[src/rtl/pmu_xbar_counter_bank.sv]
// PMU event-counter core: registered event crossbar feeding per-counter level/edge
// counters with preload, sticky overflow flags and an aggregated overflow interrupt.
module pmu_xbar_counter_bank #(
  parameter int unsigned  REG_WIDTH  = 32,
  parameter int unsigned  N_COUNTERS = 24,
  parameter int unsigned  N_SOC_EV   = 32,
  localparam int unsigned SEL_W      = $clog2(N_SOC_EV),
  localparam int unsigned IDX_W      = $clog2(N_COUNTERS)
) (
  input  logic                            clk_i,
  input  logic                            rst_i,
  input  logic                            en_i,
  input  logic                            softrst_i,
  input  logic [N_SOC_EV-1:0]             events_i,
  input  logic [N_COUNTERS*SEL_W-1:0]     sel_i,
  input  logic [N_COUNTERS-1:0]           edge_mode_i,
  input  logic                            wr_en_i,
  input  logic [IDX_W-1:0]                wr_idx_i,
  input  logic [REG_WIDTH-1:0]            wr_data_i,
  input  logic [N_COUNTERS-1:0]           ovf_clr_i,
  output logic [N_COUNTERS*REG_WIDTH-1:0] counters_o,
  output logic [N_COUNTERS-1:0]           ovf_o,
  output logic                            intr_overflow_o
);

  logic [N_SOC_EV-1:0] ev_q;

  always_ff @(posedge clk_i or posedge rst_i) begin
    if (rst_i) begin
      ev_q <= '0;
    end else begin
      ev_q <= events_i;
    end
  end

  for (genvar k = 0; k < N_COUNTERS; k++) begin : g_cnt
    logic [SEL_W-1:0]     sel;
    logic                 cbo_d, cbo_q, prev_q, inc, wr_hit;
    logic                 ovf_d, ovf_q;
    logic [REG_WIDTH-1:0] cnt_d, cnt_q;

    assign sel    = sel_i[k*SEL_W +: SEL_W];
    // Selects beyond the implemented event lines route a constant zero.
    assign cbo_d  = (32'(sel) < N_SOC_EV) ? ev_q[sel] : 1'b0;
    assign inc    = edge_mode_i[k] ? (cbo_q & ~prev_q) : cbo_q;
    assign wr_hit = wr_en_i && (wr_idx_i == IDX_W'(k));

    always_comb begin
      cnt_d = cnt_q;
      ovf_d = ovf_q;
      if (softrst_i) begin
        cnt_d = '0;
        ovf_d = 1'b0;
      end else begin
        if (ovf_clr_i[k]) begin
          ovf_d = 1'b0;
        end
        // Preload drops the same-cycle increment; a wrap overrides a clear.
        if (wr_hit) begin
          cnt_d = wr_data_i;
        end else if (en_i && inc) begin
          cnt_d = cnt_q + REG_WIDTH'(1);
          if (&cnt_q) begin
            ovf_d = 1'b1;
          end
        end
      end
    end

    always_ff @(posedge clk_i or posedge rst_i) begin
      if (rst_i) begin
        cbo_q  <= 1'b0;
        prev_q <= 1'b0;
        cnt_q  <= '0;
        ovf_q  <= 1'b0;
      end else begin
        cbo_q  <= cbo_d;
        prev_q <= cbo_q;
        cnt_q  <= cnt_d;
        ovf_q  <= ovf_d;
      end
    end

    assign counters_o[k*REG_WIDTH +: REG_WIDTH] = cnt_q;
    assign ovf_o[k]                             = ovf_q;
  end

  assign intr_overflow_o = |ovf_o;

endmodule

[config.mk]
export PLATFORM = asap7
export DESIGN_NAME = pmu_xbar_counter_bank
export DESIGN_NICKNAME = d
export VERILOG_FILES = /design/src/rtl/pmu_xbar_counter_bank.sv
export SDC_FILE = /design/constraint.sdc
export NUM_CORES = 2
export LEC_CHECK = 0
export BUFFER_PORTS_ARGS = -buffer_cell BUFx3_ASAP7_75t_R
export CAP_MARGIN = 25
export CORE_ASPECT_RATIO = 1.75
export CORE_UTILIZATION = 35
export CORNER = BC
export DETAILED_ROUTE_END_ITERATION = 7
export PLACE_DENSITY_LB_ADDON = 0.1
export SLEW_MARGIN = 10
export SYNTH_ARGS = -nofsm -noshare
export SYNTH_HDL_FRONTEND = slang
export SYNTH_SLANG_ARGS = --single-unit
[constraint.sdc]
# times in ps, capacitances in fF
create_clock -name clk_i -period 4620 [get_ports clk_i]
set_input_delay 693 -clock clk_i [delete_from_list [all_inputs] [get_ports clk_i]]
set_output_delay 693 -clock clk_i [all_outputs]
set_load 10 [all_outputs]
After elaboration in Yosys (flattened, before gate mapping)
Cells that the tools add are included.
{"block": "op_classes", "n_mux": 264, "bitwise": 48, "n_addsub": 24, "n_eq_ne": 23, "n_reduce_logical": 98, "n_lt_le_gt_ge": 24}
{"cell": "$mux 32", "n": 72}
{"cell": "$add 32x1->32 const B", "n": 24}
{"cell": "$reduce_and 32->1", "n": 24}
{"cell": "$mux 1", "n": 168}
{"cell": "$lt 5x6->1 const B", "n": 24}
{"cell": "$bmux 1 s5", "n": 24}
{"cell": "$reduce_bool 3->1", "n": 24}
{"cell": "$logic_and 1x1->1", "n": 48}
{"cell": "$eq 5x4->1 const B", "n": 8}
{"cell": "$eq 5x5->1 const B", "n": 8}
{"cell": "$and 1x1->1", "n": 24}
{"cell": "$not 1->1", "n": 24}
{"cell": "$reduce_or 24->1", "n": 1}
{"cell": "$eq 5x3->1 const B", "n": 4}
{"cell": "$eq 5x2->1 const B", "n": 2}
{"cell": "$eq 5x1->1 const B", "n": 1}
{"cell": "$logic_not 5->1", "n": 1}
{"block": "totals", "output_inout_bits": 793, "ff_bits": 872, "in_bits": 242}

Logic depth before layout (Yosys ltp)
{"block": "depth", "depth_word": 7, "mapped_depth": 9, "depth_no_buf": 6}

Least setup slack after synthesis
OpenSTA, ideal clock, no wires.
{"block": "synth_timing", "path_type": "input -> register", "startpoint": "input port en_i", "endpoint": "register g_cnt[9].cnt_q[21]", "path_slack_ps": 3727.6, "setup_ps": 14.8, "required_ps": 4605.2, "stages": 8, "arrival_time_ps": 877.7, "path_buffers": 2, "path_cell_list": "INVx1 -> BUFx2 -> AO211x2 -> OR5x1 -> BUFx2 -> OR4x1 -> XNOR2x2 -> OA211x2"}
{"block": "synth_via", "elab_chain_cells": 2}
{"item": "start: declaration", "line_no": "12", "rtl": "input logic en_i,"}
{"item": "$logic_and 1x1->1", "line_no": "61", "rtl": "end else if (en_i && inc) begin"}
{"item": "$reduce_bool 3->1 (no source line)"}
{"item": "end signal: assignment", "line_no": "79", "rtl": "cnt_q <= cnt_d;"}
{"item": "end: declaration", "line_no": "40", "rtl": "logic [REG_WIDTH-1:0] cnt_d, cnt_q;"}
No other way between the ends.
A chain may end at the register's enable or synchronous reset.

Worst setup path in the final report
{"block": "layout_timing", "startpoint": "input port wr_idx_i[4]", "endpoint": "register g_cnt[10].cnt_q[30]"}
{"block": "layout_via", "elab_chain_cells": 4}
{"item": "start: declaration", "line_no": "18", "rtl": "input logic [IDX_W-1:0] wr_idx_i,"}
{"item": "$eq 5x4->1 *", "line_no": "46", "rtl": "assign wr_hit = wr_en_i && (wr_idx_i == IDX_W'(k));"}
{"item": "$logic_and 1x1->1 *", "line_no": "46"}
{"item": "$mux 32", "line_no": "59", "rtl": "if (wr_hit) begin"}
{"item": "$mux 32", "line_no": "51", "rtl": "if (softrst_i) begin"}
{"item": "end signal: assignment", "line_no": "79"}
{"item": "end: declaration", "line_no": "40"}
Every way passes the cells marked *; elsewhere a longest branch is shown, timed or not.

==> flow_metrics.py <==
metrics = {
    "clock_tree": {
        "cts_buffers": 47,
        "clkSinkCount": 872,
        "cts.hold.buffers_added": 0,
        "cts_max_level": 2,
        "cts_tree": "built",
        "cts_setup_buffers": 0,
        "cts-root-buf": "BUFx16f",
        "worstSkewPairLatency_ps": 87,
        "cts_resized": 0,
        "cts.clk_slew.worst_paths_ps": 19,
        "cts.path.max_buffers": 3,
    },
    "setup_path": {
        "crit_path_top_delay_cell": "NAND2x1",
        "path_buf_inv": 3,
        "rr_startpoint": "g_cnt[0].cnt_q[0]$_DFFE_PP0P_",
        "reg2reg_to": "g_cnt[0].cnt_q[30]$_DFFE_PP0P_",
        "path_cells": "BUFx3 > INVx1 > AND4x2 > BUFx3 > NAND2x1 > AND2x2 > AO32x1 > AO32x1",
        "reg2reg_slack_ps": 4285,
        "start_kind": "input pin",
        "cp-end-kind": "flip-flop",
        "path_max_fanout": 47,
        "critPathArrivalTime_ps": 1104,
        "r2r.worst_path.cells": 6,
        "crit_path_max_incr_delay_ps": 138,
        "worstPathRequired_ps": 4680,
        "criticalPathCategory": "in2reg",
        "crit_family": "simple AND/OR/NAND/NOR gates",
    },
    "drt": {
        "vias": 86853,
        "drc": 0,
        "viasPerCell": 8.806,
        "drt_iter0_drc": 2238,
        "drt-wirelength-per-cell_um": 4.111,
        "wl_um": 40550,
        "firstDrtPassIters": 5,
        "ant_nets": 0,
    },
    "min_path": {
        "min_path_cells": 1,
        "hold_end": "g_cnt[9].prev_q$_DFF_PP0_",
        "hp-class": "reg2reg",
        "hold_start": "g_cnt[9].cbo_q$_DFF_PP0_",
    },
    "sta": {
        "tightest_slew_ps": 299.8,
        "tns_ps": 0,
        "fin_hold_ws_ps": 30.65,
        "fin_worst_skew_ps": 15.48,
        "relSlewSlack": 0.06314,
        "hold_viol_final": 0,
        "fin_crit_sh": 0.2261,
        "rsz0062_at_grt": "no",
        "maxSlewViolCount": 0,
        "setup_violations": 0,
        "fin_crit_ps": 1045,
        "max_freq_mhz": 957.2,
    },
    "status": {
        "status": "completed",
    },
    "power_and_ir_drop": {
        "p_int_uw": 376.1,
        "p_leak_uw": 0.6461,
        "pwr-share-seq": 0.303,
        "clkPwrFrac": 0.464,
        "peakVddDrop_uv": 420.0,
        "p_per_area_nw_per_um2": 532.2,
        "combPwrFrac": 0.234,
        "switching_share": 0.3582,
        "switchingPower_uw": 210.3,
    },
    "layout": {
        "fin_nets": 9427,
        "mostFrequentLayoutCells": "1103 x BUFx3, 1002 x INVx1, 872 x DFFASRHQNx1, 872 x TIEHIx1, 572 x AO21x1",
        "fill_cells": 14631,
        "drive_gt1_frac": 0.3362,
        "n_antenna_cell": 0,
        "ff_latch_area_um2": 330.6,
        "multiInputGateArea_um2": 545.8,
        "area_growth_pct": 13.95,
        "final_common_cell": "BUFx3",
    },
    "die": {
        "boundaryPins": 1035,
        "dieArea_um2": 2988,
        "core.rowCount": 257,
        "fp.dieW_um": 41.75,
        "die_y_um": 71.57,
        "core-area_um2": 2754,
        "initial_core_util": 0.3515,
    },
    "placed_design": {
        "gp_congestion": 0.5981,
        "port_buffers": 1034,
        "hpwlAfterDp_um": 28680,
    },
    "synthesis": {
        "ys_ff_latch": 872,
        "synth.distinct_cells": 42,
        "synth_area_leaders": "DFFASRHQNx1 34%, XNOR2x2 7.1%, OA211x2 6.3%",
        "synth.top_cell.area_share": 0.3415,
        "synth_top_cell_by_area": "DFFASRHQNx1",
        "ys_warn_count": 1,
        "ys_seq_area_frac": 0.3415,
        "avgSynthCellArea_um2": 0.1242,
        "synth_cells": 7797,
        "synth_area_um2": 968.0,
    },
    "job": {
        "drv_cap": 0,
    },
    "grt": {
        "grt_pass1_wl_um": 53950,
        "grt_max_degree": 110,
        "grt-ovfl-total": 0,
        "grt_use_total": 0.1544,
        "grt_pass1_vias": 71918,
    },
}
through the flow:
stage / instances / utilization / area [um2] / setup slack [ps] / total power, uW
2_1_floorplan: 8668 / - / 1006 / 2240 / 287.4
3_3_place_gp: 9773 / 0.3904 / 1075 / 3562 / 316.9
3_5_place_dp: 9777 / 0.3908 / 1076 / 3564 / 317.6
4_1_cts: 9861 / 0.4003 / 1102 / 3635 / 587.7
5_1_grt: 9863 / 0.4005 / 1103 / 3583 / 600.9
6_report: 9863 / 0.4005 / 1103 / 3575 / 587.0
power groups by stage:
stage | clock [uW] | sequential [uW] | combinational, uW
3_5_place_dp | 0 | 182 | 135
2_1_floorplan | 0 | 182 | 105
4_1_cts | 274 | 178 | 136
5_1_grt | 282 | 178 | 141
6_report | 272 | 178 | 137
3_3_place_gp | 0 | 182 | 135
state kept, by name, summed over array words and instances (netlist names):
name,cells
g_cnt.cnt_q,768
ev_q,32
g_cnt.cbo_q,24
g_cnt.ovf_q,24
g_cnt.prev_q,24
worst max-delay path by stage:
stage | startpoint | to | slack [ps] | cells past startpoint
floorplan | rst_i | ev_q[0]$_DFF_PP0_ | 2240 | 1
global placement | wr_idx_i[4] | g_cnt[6].cnt_q[30]$_DFFE_PP0P_ | 3562 | 8
detailed placement | wr_idx_i[4] | g_cnt[10].cnt_q[30]$_DFFE_PP0P_ | 3564 | 8
CTS | g_cnt[7].ovf_q$_DFF_PP0_ | intr_overflow_o | 3635 | 5
global route | wr_idx_i[4] | g_cnt[10].cnt_q[30]$_DFFE_PP0P_ | 3583 | 8
finish | wr_idx_i[4] | g_cnt[10].cnt_q[30]$_DFFE_PP0P_ | 3575 | 8
final cells by class:
cell class,count,area share
timing repair buffer,1119,0.09033
tap,643,0.01700
clock buffer,70,0.02188
clock inverter,14,0.001877
multi-input combinational,5269,0.4948
tie,872,0.03458
sequential,872,0.2997
inverter,1004,0.03987
synth_stat cells, drive strengths merged:
cell / n
AND2: 351
AND3: 298
AND4: 36
AND5: 16
AO21: 572
AO211: 24
AO22: 40
AO221: 13
AO222: 4
AO31: 2
AO32: 134
AO33: 6
AOI21: 68
AOI211: 3
AOI22: 2
BUF: 651
DFFASRHQN: 872
INV: 1004
NAND2: 532
NAND3: 5
NOR2: 360
NOR3: 11
OA21: 336
OA211: 523
OA22: 5
OA31: 8
OAI21: 203
OAI22: 9
OR2: 201
OR3: 556
OR4: 353
OR5: 171
TIEHI: 1
XNOR2: 427
cells by family (layout without fill, tap and decap cells):
kind of cell / count (synthesis) / in the layout / share of synthesized area
buffers and inverters: 1655 / 2207 / 0.09469
XOR/XNOR: 427 / 427 / 0.07074
other: 1 / 872 / 0.00004518
flip-flops: 872 / 872 / 0.3415
AND/OR/NAND/NOR: 2890 / 2890 / 0.2741
AO/OA/AOI/OAI: 1952 / 1952 / 0.2190
worst reg2reg max path, delay by kind of cell (launching register included):
| kind | cells | stage delay (ps) |
|---|---|---|
| and+or+nand+nor | 4 | 217 |
| AOI/OAI and AO/OA | 2 | 27 |
| DFF | 1 | 64 |
layer usage:
metal / wire [um] / global-route usage / vias up
M6: 9 / 0 / 0
M5: 1401 / 0.03304 / 10
M1: - / - / 28773
M3: 20510 / 0.3332 / 6918
M7: 0 / 0 / -
M4: 5309 / 0.06428 / 849
M2: 13320 / 0.3203 / 50303
Note: power is estimated with default switching activity, not from simulation.
